`src/rtl/rc4_pkg.sv`:
```
`default_nettype none
// +-----------------------------------------------------------------------+
// | rc4_pkg : shared constants and state encoding for the RC4 stages      |
// | Revision: 1.0                                                         |
// +-----------------------------------------------------------------------+
package rc4_pkg;

  localparam int S_DEPTH  = 256;
  localparam int S_ADDR_W = 8;

  typedef enum logic [1:0] {
    IDLE  = 2'd0,
    WRITE = 2'd1,
    DONE  = 2'd2
  } rc4_state_e;

endpackage
`default_nettype wire

```
`src/rtl/s_array_init.sv`:
```
`default_nettype none
// +-----------------------------------------------------------------------+
// | s_array_init : fills the S-array with the identity permutation on     |
// | a start pulse, then returns a one-cycle done pulse and re-arms.        |
// | Revision: 1.0                                                         |
// +-----------------------------------------------------------------------+
module s_array_init
  import rc4_pkg::*;
#(
  parameter  int DEPTH  = S_DEPTH,
  localparam int ADDR_W = $clog2(DEPTH)
) (
  input  logic              clk,
  input  logic              rst_n,
  input  logic              start,
  output logic              busy,
  output logic              done,
  output logic [ADDR_W-1:0] mem_addr,
  output logic [ADDR_W-1:0] mem_data,
  output logic              mem_wren
);

  localparam logic [ADDR_W-1:0] LAST_IDX = ADDR_W'(DEPTH - 1);

  rc4_state_e        state_q, state_d;
  logic [ADDR_W-1:0] cnt_q, cnt_d;

  always_ff @(posedge clk or negedge rst_n) begin
    if (!rst_n) begin
      state_q <= IDLE;
      cnt_q   <= '0;
    end else begin
      state_q <= state_d;
      cnt_q   <= cnt_d;
    end
  end

  // Terminal compare on LAST_IDX keeps the counter from relying on wrap.
  always_comb begin
    state_d = state_q;
    cnt_d   = cnt_q;
    case (state_q)
      IDLE: begin
        cnt_d = '0;
        if (start) state_d = WRITE;
      end
      WRITE: begin
        if (cnt_q == LAST_IDX) begin
          state_d = DONE;
          cnt_d   = '0;
        end else begin
          cnt_d = cnt_q + 1'b1;
        end
      end
      DONE: begin
        state_d = IDLE;
        cnt_d   = '0;
      end
      default: begin
        state_d = IDLE;
        cnt_d   = '0;
      end
    endcase
  end

  assign busy     = (state_q == WRITE);
  assign mem_wren = (state_q == WRITE);
  assign done     = (state_q == DONE);
  assign mem_addr = cnt_q;
  assign mem_data = cnt_q;

endmodule
`default_nettype wire

```
`config.mk`:
```
export PLATFORM = ihp-sg13g2
export DESIGN_NAME = s_array_init
export DESIGN_NICKNAME = d
export VERILOG_FILES = /design/src/rtl/rc4_pkg.sv /design/src/rtl/s_array_init.sv
export SDC_FILE = /design/constraint.sdc
export NUM_CORES = 1
export LEC_CHECK = 0
export BUFFER_PORTS_ARGS = -buffer_cell sg13g2_buf_2
export CAP_MARGIN = 20
export CORE_AREA = 20 20 83 86
export DETAILED_ROUTE_END_ITERATION = 16
export DIE_AREA = 0 0 103 106
export GPL_TIMING_DRIVEN = 0
export HOLD_SLACK_MARGIN = 0.08
export SLEW_MARGIN = 40
export SYNTH_ARGS = -nofsm -noshare
export SYNTH_HDL_FRONTEND = slang
export SYNTH_SLANG_ARGS = --single-unit
```
`constraint.sdc`:
```
create_clock -name clk -period 1 [get_ports clk]
set_clock_uncertainty 0.2 [all_clocks]
set_input_delay 0.1 -clock clk [delete_from_list [all_inputs] [get_ports clk]]
set_output_delay 0.1 -clock clk [all_outputs]
set_load 0.05 [all_outputs]
```
# Word-level counts from Yosys, hierarchy flattened
# Index checks and enable logic that the tools add are counted.
word_totals:
  inputBits: 3
  wordCells: 15
  out_inout_bits: 19
  reg_bits: 10
classes:
  n_eq_ne: 5
  reduce_logical: 2
  addsub: 1
  mux: 5
ops:
  columns: ["op", "count"]
  rows:
  - ["$mux 8", 2]
  - ["$add 8x1->8 const B", 1]
  - ["$eq 8x8->1 const B", 1]
  - ["$mux 2", 2]
  - ["$pmux 2 s2", 1]
  - ["$eq 2x1->1 const B", 1]
  - ["$eq 2x2->1 const B", 1]
  - ["$logic_not 2->1", 1]
  - ["$ne 2x1->1 const B", 1]
  - ["$ne 2x2->1 const B", 1]
  - ["$reduce_and 2->1", 1]

# Longest topological paths before layout
# Gate-level depths: netlist of run 1.
logic_depth:
  ltp_word: 3
  depth_mapped: 4
  depth_no_buf: 4

# Worst setup path before layout of run 1
# OpenSTA, ideal clock, no wires.
synth_timing:
  path_kind: "reg-to-reg"
  startpoint: "register cnt_q[0], in the netlist mem_addr[0]"
  endpoint: "register cnt_q[7], in the netlist mem_addr[7]"
  path_buffers: 0
  arrival_time_ns: 0.929
  setup_slack_ns: -0.251
  stages_incl_launch_ff: 4
  cell_sequence: "dfrbpq_1 -> nand4_1 -> nor3_2 -> mux2_1"
synth_via:
  elab_chain_len: 3
  word_cells_on_any_way: 4
  classes_between: "add/sub (1); eq/ne (1); mux (2)"
synth_rtl:
  columns: ["item", "line_no", "source"]
  rows:
  - ["start, declared", "s_array_init.sv:26", "logic [ADDR_W-1:0] cnt_q, cnt_d;"]
  - ["start signal, assigned", "s_array_init.sv:34", "cnt_q <= cnt_d;"]
  - ["$add 8x1->8 / $eq 8x8->1 (equally long branches)", "s_array_init.sv:52, s_array_init.sv:48", null]
  - ["$mux 8 (*)", "s_array_init.sv:48", "if (cnt_q == LAST_IDX) begin"]
  - ["$mux 8 (*)", "s_array_init.sv:42", "case (state_q)"]
  - ["named net cnt_d[7]", "s_array_init.sv:26", null]
# The timed path passes the listed nets; every way through them passes the cells marked *.
# A chain may end at the register's enable or synchronous reset.

# Worst setup path after layout of run 1
layout_timing:
  startpoint: "register cnt_q[0], in the netlist mem_addr[0]"
  endpoint: "register cnt_q[5], in the netlist mem_addr[5]"
# The elaborated chain is that of the path after synthesis.

==> Implementation_results.wiki, run 1 <==
{| class="wikitable"
! Metric !! Value
|-
| Multi-input gate area || 315.7 µm²
|-
| Register cell area after layout || 500.8 µm²
|-
| Number of global-route vias before repair || 513
|-
| N_taps || 0
|-
| Post-synthesis cell area || 889.1 µm²
|-
| P per Cell Area || 1379 nW/µm²
|-
| Pins over their fanout limit || 0
|-
| Leakage dissipation || 157.5 nW
|-
| Highest clock rate || ~1000 MHz
|-
| Nets in the synthesized netlist || 56
|-
| Width of the chip || 103 µm
|-
| Share of the yosys chip area belonging to registers || 55.10%
|-
| Count of routing violations after the opening detailed-route iteration || 25
|-
| Global router's overall resource usage || between 2 and 3%
|-
| Number of buffers inserted during clock tree synthesis || 3
|-
| Worst-case hold slack || 0.1510 ns
|-
| Count of unresolved DRC violations after routing || 0
|-
| Max_slew headroom || 91.08%
|-
| Total count of hold-check failures in the final report || 0
|-
| Most used cells in the layout excluding fill and tap cells || buf_2 (20), buf_1 (18), nor2_1 (6), dfrbpq_2 (6)
|-
| CTS root buf || buf_2
|-
| Maximum VDD drop || approximately 8500 µV
|-
| Largest fanout on the critical path || 3
|-
| Cell chain of the critical path || buf_2, and4_1, nand3b_1, a21oi_1
|-
| Metal3 wire len || 836 µm
|-
| Vias post-DR || 445
|-
| Smallest setup slack after layout || -0.005164 ns
|-
| TritonCTS Sinks || 10
|-
| Final period utilization || 100.5%
|-
| GR Overflow Total || 0
|-
| Clock insertion delay at the later pin of the skew report || 0.16 ns
|-
| Number of nets at the end of the flow || 97
|-
| Endpoint of the lowest-slack register-to-register path || mem_addr[5]
|-
| Critical Path Slowest Stage Cell || dfrbpq_2
|-
| Start of the worst register-to-register path || mem_addr[0]
|-
| FILL cells || between 200 and 300
|-
| First-pass GRT wire length || about 3100 µm
|-
| Wire length per cell after detailed routing || 21.33 µm
|-
| Post-Route WL || 1984 µm
|-
| Vertical die dimension || 106 µm
|-
| Minimum clock period after layout || roughly 1.0 ns
|-
| Violated checks || negative setup slack
|-
| Worst hold path depth || 2
|-
| Metal4 WL || 65 µm
|-
| Arrival time of the worst setup path || 0.83 ns
|-
| Number of cell rows || 16
|-
| Critical path start-end classification || reg2reg
|-
| Leading cell type in the layout, fill and taps excluded || buf_2
|-
| Post-synthesis area per instance || 16.77 µm²
|-
| Library cells used by synthesis || 17
|-
| Number of primary I/O pins || 22
|-
| Share of cells above drive strength 1 || 41.94%
|-
| Outcome || complete, but fails checks
|-
| Largest net degree at the start of global routing || 9
|-
| TritonCTS clock tree || built
|-
| Setup-failing EPs final || 1
|-
| Post-route antenna net violation count || 0
|-
| Yosys reg bits || 10
|-
| Ranking of synthesized cells by area || dfrbpq_1 (55%), buf_1 (7.3%), nor2_1 (5.7%)
|-
| Number of warnings issued by yosys || 1
|-
| Router iterations before antenna repair || 4
|-
| Type of origin of the critical path || register
|-
| Standard cell core area || 3774 µm²
|-
| Worst-case register-to-register setup slack || -0.005 ns
|-
| Number of buffers added on ports || 21
|-
| Cell count after synthesis || 53
|-
| Fin util || around 37%
|-
| Cell taking the most area after synthesis || dfrbpq_1
|-
| Wl on Metal2 || approximately 1100 µm
|-
| Post-synthesis to final-layout area growth || 55.92%
|-
| Clock-pin transition on the worst setup and hold timing paths || approximately 0.06 ns
|-
| Kind of cell adding the most delay to the critical path || simple AND/OR/NAND/NOR gates
|-
| Max-slew violations || 0
|-
| Worst slew pin tran || 0.2238 ns
|-
| HPWL after DPL || between 1000 and 1500 µm
|-
| Number of antenna violations at the first check in global routing || 0
|-
| Buffers plus inverters on the worst setup path || 1
|-
| Worst path required time || 0.82 ns
|-
| Die Outline Area || 10920 µm²
|-
| Count of antenna diodes in the layout || 0
|-
| Max_cap viols || 0
|-
| Delay of the slowest critical-path stage || 0.20 ns
|-
| Avg Vias per Cell || approximately 4.8
|-
| Setup repair after global routing missed its margin || yes
|-
| H-tree levels || 1
|-
| Starting density of the core || a little under a quarter
|-
| Hold Crit Class || reg2reg
|-
| Final Wtd Congestion || 0.5121
|-
| Fraction of post-synthesis cell area in the top cell type by area || 55.10%
|-
| Count of cells along the worst register-to-register path || 4
|-
| Crit. End Element || register
|-
| Maximum buffer depth of the clock tree || 2
|-
| WP depth || 4
|-
| End point of the worst hold path || mem_addr[6]
|-
| Hold path startpoint || mem_addr[6]
|}
[kinds of logic (layout without fill, tap and decap cells)]
logic type             Yosys count  in the layout  synth area share [%]
multiplexers                     1              1                 2.041
AND/OR/NAND/NOR                 19             19                 20.41
flip-flops                      10             10                 55.10
AO/OA/AOI/OAI                    6              6                 6.122
buffers and inverters           13             53                 9.796
XOR/XNOR                         4              4                 6.531
[report_power, final]
part	switching [mW]	total, mW	internal (mW)
clock network	0.0821	0.153	0.0708
registers	0.0789	0.806	0.728
logic	0.624	0.952	0.328
total	0.785	1.91	1.13
[worst max-delay path by stage]
stage               slack [ns]           to        start
floorplan                -0.11  mem_addr[7]  mem_addr[1]
global placement         -0.08  mem_addr[7]  mem_addr[1]
detailed placement       -0.10  mem_addr[7]  mem_addr[1]
CTS                      -0.03  mem_addr[7]  mem_addr[2]
global route             -0.07  mem_addr[5]  mem_addr[2]
finish                  -0.005  mem_addr[5]  mem_addr[0]
[worst register-to-register path: stages (launching register included)]
cell and delay (ns):
dfrbpq_2 0.20, buf_2 0.07, and4_1 0.17, nand3b_1 0.12, a21oi_1 0.11
[synthesized netlist by cell type (all sizes together)]
cell    instances
nand4           2
nand2b          1
buf             9
inv             4
nand3b          1
xnor2           2
nor2            7
nor3            1
nand3           1
nand2           2
mux2            1
dfrbpq         10
o21ai           3
xor2            2
and2            3
and4            1
a21oi           3
[sequential cells by signal, indices dropped and copies added (netlist names)]
signal and flops:
mem_addr 8, state_q 2
[final cells by class]
type                    instances  share of cell area (%)
multi-input cells              30                   22.77
plain buffers                   9                   6.021
clock buffers                   4                   2.487
flip-flops and latches         10                   36.13
repair buffers                 36                   30.63
inverters                       4                   1.963
[repair_timing]
item	CTS	global route
resized for setup	12	13
setup buffers	11	1
hold buffers	2	0
endpoints found under the setup margin	6	13
pin swaps	3	1
endpoints found under the hold margin	3	0
cloned	0	0
[per-layer routing]
layer,vias to the layer above,part of all wire [%],track usage (%)
Metal1,252,-,-
Metal2,178,55,7.080
Metal3,15,42,4.312
Metal4,0,3.3,0
Metal5,-,0,0
[metrics by stage]
step / area (µm²) / setup slack (ns) / power (mW) / instances / setup TNS, ns
after floorplan: 899.9 / -0.1058 / 1.436 / 53 / -0.1413
after global placement: 1090 / -0.08384 / 1.674 / 74 / -0.08960
after detailed placement: 1105 / -0.1004 / 1.693 / 76 / -0.1468
after CTS: 1337 / -0.03106 / 1.896 / 93 / -0.05555
after global routing: 1386 / -0.07076 / 2.025 / 93 / -0.3371
final: 1386 / -0.005164 / 1.912 / 93 / -0.005164
Power figures use the tool's default switching activity.
==> run 2, diff against run 1 <==
--- a/config.mk
+++ b/config.mk
@@ -5,6 +5,7 @@
 export SDC_FILE = /design/constraint.sdc
 export NUM_CORES = 1
 export LEC_CHECK = 0
+export ABC_AREA = 1
 export BUFFER_PORTS_ARGS = -buffer_cell sg13g2_buf_2
 export CAP_MARGIN = 20
 export CORE_AREA = 20 20 83 86
@@ -12,6 +13,7 @@
 export DIE_AREA = 0 0 103 106
 export GPL_TIMING_DRIVEN = 0
 export HOLD_SLACK_MARGIN = 0.08
+export SKIP_CTS_REPAIR_TIMING = 1
 export SLEW_MARGIN = 40
 export SYNTH_ARGS = -nofsm -noshare
 export SYNTH_HDL_FRONTEND = slang
==> constraint.sdc (replaced) <==
create_clock -name clk -period 0.8 [get_ports clk]
set_clock_uncertainty 0.2 [all_clocks]
set_input_delay 0.08 -clock clk [delete_from_list [all_inputs] [get_ports clk]]
set_output_delay 0.08 -clock clk [all_outputs]
set_load 0.05 [all_outputs]
==> run 2 against run 1 <==
Compared with the run above:
- the flow finishes with violations (negative hold slack, negative setup slack)
- non-clock buffer count rose by 1
- via count rose by 3.6%
- fmax fell by 13%
- largest power group is now registers
- routed wire length rose by 2.0%
==> Implementation_results.wiki, run 2 <==
{| class="wikitable"
! Metric !! Value
|-
| Outcome || complete, but fails checks
|-
| Violated checks || negative hold slack, negative setup slack
|-
| HPWL after DPL || roughly 1400 µm
|-
| Arrival time of the worst setup path || 1.01 ns
|-
| Overall power || 856.7 µW
|-
| N_taps || 0
|-
| CTS root buf || buf_2
|-
| Vias post-DR || about 460
|-
| Maximum VDD drop || about 2200 µV
|-
| First-pass GRT wire length || 2635 µm
|-
| Number of warnings issued by yosys || 1
|-
| Post-synthesis area per instance || 15.41 µm²
|-
| Number of flip-flops in the largest register || 8
|-
| Setup-failing EPs final || 25
|-
| Worst-case hold slack || -0.09397 ns
|-
| Router iterations before antenna repair || 4
|-
| Final period utilization || 144.5%
|-
| Max_slew headroom || 90.46%
|-
| Cell count after synthesis || 55
|-
| Max_cap viols || 0
|-
| Cell-internal power || 744.3 µW
|-
| Metal4 WL || 22 µm
|-
| Standard cell core area || 3774 µm²
|-
| Number of antenna violations at the first check in global routing || 0
|-
| Post-Route WL || 2024 µm
|-
| Most used cells in the layout excluding fill and tap cells || buf_8 (17), buf_1 (13), buf_2 (12), dfrbpq_2 (9), nor2_1 (6)
|-
| Placed Cells || between 70 and 80
|-
| Minimum clock period after layout || about 1.2 ns
|-
| Number of cell rows || 16
|-
| Crit. End Element || register
|-
| Highest clock rate || about 870 MHz
|-
| Count leader, synth || dfrbpq_1
|-
| Nets in the synthesized netlist || 58
|-
| Most instantiated cells after synthesis || dfrbpq_1 (10), buf_1 (9), nor2_1 (9)
|-
| Max-slew violations || 0
|-
| Cell taking the most area after synthesis || dfrbpq_1
|-
| Worst path required time || 0.65 ns
|-
| Critical path start-end classification || reg2reg
|-
| Smallest setup slack after layout || -0.3557 ns
|-
| Leakage dissipation || roughly 150 nW
|-
| Net Switching || 112.2 µW
|-
| Leading cell type in the layout, fill and taps excluded || buf_8
|-
| Metal3 wire len || slightly below 900 µm
|-
| Final Wtd Congestion || 0.4906
|-
| Starting density of the core || around 22%
|-
| Type of origin of the critical path || register
|-
| Hold Crit Class || in2reg
|-
| Post-synthesis cell area || ~850 µm²
|-
| Sequential power share || roughly three quarters
|-
| Clock-pin transition on the worst setup and hold timing paths || 0.06 ns
|-
| Pins over their fanout limit || 0
|-
| Ranking of synthesized cells by area || dfrbpq_1 (58%), buf_1 (7.7%), nor2_1 (7.7%)
|-
| Number of buffers added on ports || 21
|-
| Avg Vias per Cell || 4.802
|-
| Count of unresolved DRC violations after routing || 0
|-
| TritonCTS Sinks || 10
|-
| Part of the power in combinational logic || between 1.5 and 2%
|-
| Yosys reg bits || 10
|-
| Switching share of total power || 13.10%
|-
| Count of routing violations after the opening detailed-route iteration || 36
|-
| Library cells used by synthesis || 15
|-
| Worst-case register-to-register setup slack || -0.36 ns
|-
| Fraction of post-synthesis cell area in the top cell type by area || 57.82%
|-
| Number of primary I/O pins || 22
|-
| Maximum buffer depth of the clock tree || 2
|-
| Post-synthesis to final-layout area growth || 99.14%
|-
| Largest fanout on the critical path || 5
|-
| TritonCTS clock tree || built
|-
| Post-route antenna net violation count || 0
|-
| Clock insertion delay at the later pin of the skew report || 0.16 ns
|-
| Vertical die dimension || between 100 and 150 µm
|-
| Setup repair after global routing missed its margin || yes
|-
| Number of global-route vias before repair || 434
|-
| Final cell count without fillers || 96
|-
| GR Overflow Total || 0
|-
| Width of the chip || 103 µm
|-
| Share of cells above drive strength 1 || 61.46%
|-
| Share of the yosys chip area belonging to registers || roughly 58%
|-
| Synth Flop Type || dfrbpq_1
|-
| Portion of total power attributed to the clock network || 22.6%
|-
| Number of nets at the end of the flow || 100
|-
| Count of antenna diodes in the layout || 0
|-
| Global router's overall resource usage || 2.331%
|-
| Worst slew pin tran || 0.2391 ns
|-
| Wire length per cell after detailed routing || 21.08 µm
|-
| Total count of hold-check failures in the final report || 1
|-
| Number of buffers inserted during clock tree synthesis || 3
|-
| Wl on Metal2 || approximately 1100 µm
|-
| Post-Route Setup TNS || -2.999 ns
|-
| Die Outline Area || 10920 µm²
|-
| P per Cell Area || approximately 510 nW/µm²
|-
| Largest net degree at the start of global routing || 9
|-
| H-tree levels || 1
|}
==> run 2: cell type report <==
cell class / instances / area (µm²)
Fill cell: 237 / 2087
Inverter: 8 / 54.43
Buffer: 9 / 134.3
Sequential cell: 10 / 506.2
Timing Repair Buffer: 37 / 676.8
Clock buffer: 4 / 34.47
Multi-Input combinational cell: 28 / 281.2
==> run 2: cells by family after synthesis <==
logic type	after synthesis	synth area share, %
and+or+nand+nor	26	27.19
buffers and inverters	17	12.85
DFF	10	57.82
AOI/OAI and AO/OA	2	2.141
==> run 2: worst paths after layout <==
path	from	end	cells after the start
setup reg to reg	mem_addr[0]	state_q[0]	5
min in group asynchronous	rst_n	mem_addr[2]	2
hold / removal	start	state_q[0]	3
hold reg to reg	mem_addr[6]	state_q[1]	2
setup / recovery	mem_addr[0]	state_q[0]	5
max in group asynchronous	rst_n	state_q[1]	2
==> run 2: worst max-delay path: stages (launching register included) <==
cell and delay (ns):
dfrbpq_2 0.22, nand3_1 0.14, nor3_2 0.18, nand4_1 0.19
nand2_2 0.07, nand2_2 0.04
==> run 2: through the flow <==
stage	setup slack, ns	hold WS (ns)	cell area, µm²	util, %
after floorplan	-0.3350	-0.02299	916.3	-
after global placement	-0.3146	0.06837	1107	29.33
after detailed placement	-0.3327	0.07066	1114	29.52
after CTS	-0.3477	-0.1017	1149	30.43
after global routing	-0.4441	-0.09808	1687	44.71
final	-0.3557	-0.09397	1687	44.71
==> run 2: layer usage <==
layer   vias to the layer above  global-route usage, %  part of all wire, %
Metal1                      255                      -                    -
Metal2                      200                  5.517                   56
Metal3                        6                  4.016                   43
Metal4                        0                      0                  1.1
Metal5                        -                      0                    0
==> run 2: power groups by stage <==
stage               Clock (mW)  Combinational, mW  Sequential [mW]
finish                   0.193             0.0135            0.650
global route             0.226             0.0149            0.648
CTS                      0.199             0.0107            0.649
detailed placement           0             0.0108            0.660
global placement             0            0.00902            0.660
floorplan                    0         0.00000626            0.660
==> run 3, diff against run 2 <==
==> constraint.sdc (replaced) <==
create_clock -name clk -period 1.5 [get_ports clk]
set_clock_uncertainty 0.2 [all_clocks]
set_input_delay 0.15 -clock clk [delete_from_list [all_inputs] [get_ports clk]]
set_output_delay 0.15 -clock clk [all_outputs]
set_load 0.05 [all_outputs]
==> run 3 against run 2 <==
Compared with the run above:
- the flow now finishes without violations
- sequential share of layout area is 14 points higher
- first-iteration DRC count down 56%
- global-route usage is 0.12 points lower
- register-to-register slack gained 0.67 ns
- combinational power is 36% lower
- clock power down 52%
- final cell count fell by 15%
- via count shrank 16%
- largest cell class is now sequential cells
==> Implementation_results.wiki, run 3 (synthesis gave the netlist of run 2 again) <==
{| class="wikitable"
! Metric !! Value
|-
| Number of global-route vias before repair || between 400 and 500
|-
| Worst-case hold slack || 0.1294 ns
|-
| Critical path start-end classification || reg2out
|-
| Largest fanout on the critical path || 6
|-
| Hold Crit Class || reg2reg
|-
| Largest net degree at the start of global routing || 9
|-
| Setup repair after global routing missed its margin || no
|-
| Placed Cells || 77
|-
| TritonCTS Sinks || 10
|-
| CTS root buf || buf_2
|-
| P per Cell Area || about 400 nW/µm²
|-
| Router iterations before antenna repair || 3
|-
| Worst slew pin tran || 0.2565 ns
|-
| Count of antenna diodes in the layout || 0
|-
| Wire length per cell after detailed routing || 20.51 µm
|-
| Vias post-DR || 386
|-
| Post-Route WL || roughly 1700 µm
|-
| H-tree levels || 1
|-
| Cell chain of the critical path || inv_1, nor2_1, buf_1, buf_2
|-
| HPWL after DPL || around 1400 µm
|-
| Number of antenna violations at the first check in global routing || 0
|-
| Arrival time of the worst setup path || 0.87 ns
|-
| Clock insertion delay at the later pin of the skew report || between 0.15 and 0.2 ns
|-
| Post-synthesis to final-layout area growth || 30.41%
|-
| Max_slew headroom || 89.77%
|-
| Delay of the slowest critical-path stage || between 0.2 and 0.25 ns
|-
| Pins over their fanout limit || 0
|-
| GR Overflow Total || 0
|-
| Global router's overall resource usage || 2.216%
|-
| Post-route antenna net violation count || 0
|-
| Critical Path Slowest Stage Cell || nor2_1
|-
| Maximum buffer depth of the clock tree || 2
|-
| Number of flip-flops in the largest register || 8
|-
| TritonCTS clock tree || built
|-
| Standard cell core area || 3774 µm²
|-
| Final Wtd Congestion || 0.4972
|-
| Number of primary I/O pins || 22
|-
| Share of cells above drive strength 1 || roughly a third
|-
| Minimum clock period after layout || 1.218 ns
|-
| Worst path required time || 1.15 ns
|-
| Starting density of the core || between 20 and 25%
|-
| Number of nets at the end of the flow || 87
|-
| Number of buffers inserted during clock tree synthesis || 3
|-
| Smallest setup slack after layout || roughly 0.28 ns
|-
| Final period utilization || 81.22%
|-
| First-pass GRT wire length || 2570 µm
|-
| Maximum VDD drop || 2510 µV
|-
| Avg Vias per Cell || 4.707
|-
| N_taps || 0
|-
| Number of buffers added on ports || 21
|-
| Highest clock rate || between 800 and 900 MHz
|-
| Total count of hold-check failures in the final report || 0
|-
| Number of cell rows || 16
|-
| Post-Route Setup TNS || 0 ns
|-
| Final cell count without fillers || 82
|-
| Max_cap viols || 0
|-
| Type of origin of the critical path || register
|-
| Most used cells in the layout excluding fill and tap cells || buf_2 (24), buf_1 (10), dfrbpq_1 (10), nor2_1 (9), inv_1 (8)
|-
| Count of unresolved DRC violations after routing || 0
|-
| Clock-pin transition on the worst setup and hold timing paths || 0.06 ns
|-
| Crit. End Element || output port
|-
| Hold path startpoint || mem_addr[0]
|-
| Leakage dissipation || approximately 170 nW
|-
| Worst slack after detailed placement || 0.3315 ns
|-
| Startpoint of the most critical setup path || state_q[0]
|-
| Max-slew violations || 0
|-
| Vertical die dimension || 106 µm
|-
| Die Outline Area || between 10000 and 15000 µm²
|-
| Fin util || 29.28%
|-
| Start of the worst register-to-register path || mem_addr[0]
|-
| Setup-failing EPs final || 0
|-
| Count of routing violations after the opening detailed-route iteration || 16
|-
| Outcome || complete, no violations
|-
| Width of the chip || approximately 100 µm
|-
| Leading cell type in the layout, fill and taps excluded || buf_2
|}
## run 3: changes by cell type in the layout (fill, tap and decap cells not counted), moves of 3 or more
cell,delta
buf_8,-17
buf_2,+12
dfrbpq_1,+9
dfrbpq_2,-9
buf_16,-4
inv_1,+4
buf_1,-3
buf_4,-3
inv_2,-3
nor2_1,+3
nor2_2,-3
nor3_1,+3
nor3_2,-3
## run 3: per-stage QoR
stage	power [mW]	cell area, µm²
final	0.4450	1105
after global routing	0.4561	1105
after CTS	0.4445	1072
after detailed placement	0.3550	1045
after global placement	0.3543	1038
after floorplan	0.3498	847.3
## run 3: power breakdown
group | switching, mW | total [mW] | internal (mW)
clock network | 0.0521 | 0.0919 | 0.0397
logic | 0.00408 | 0.00859 | 0.00450
registers | 0 | 0.344 | 0.344
## run 3: critical path: cells and delay by family, from the launching register on
kind / cells / cell delay [ns]
and+or+nand+nor: 1 / 0.21
buffers and inverters: 3 / 0.31
DFF: 1 / 0.19
## run 3: final cells by class
cell class	count	area (µm²)
Fill cell	268	2669
Sequential cell	10	489.9
Multi-Input combinational cell	28	248.6
Timing Repair Buffer	24	230.4
Buffer	9	65.32
Inverter	8	43.55
Clock buffer	3	27.22
## run 3: worst paths after layout
| path | slack, ns | end | cells past startpoint |
|---|---|---|---|
| max | 0.28 | mem_wren | 4 |
| min | 0.13 | mem_addr[0] | 1 |
| max reg2reg | 0.31 | state_q[0] | 5 |
| min reg2reg | 0.13 | mem_addr[0] | 1 |
| max in group asynchronous | 0.48 | mem_addr[7] | 3 |
| min in group asynchronous | 0.34 | state_q[1] | 2 |
## run 3: metal layers
layer | share of wire (%) | vias to the layer above | routed length, µm | GRT usage, %
Metal1 | - | 227 | - | -
Metal5 | 0 | - | 0 | 0
Metal3 | 48 | 0 | 809 | 3.752
Metal4 | 0 | 0 | 0 | 0
Metal2 | 52 | 159 | 873 | 5.333
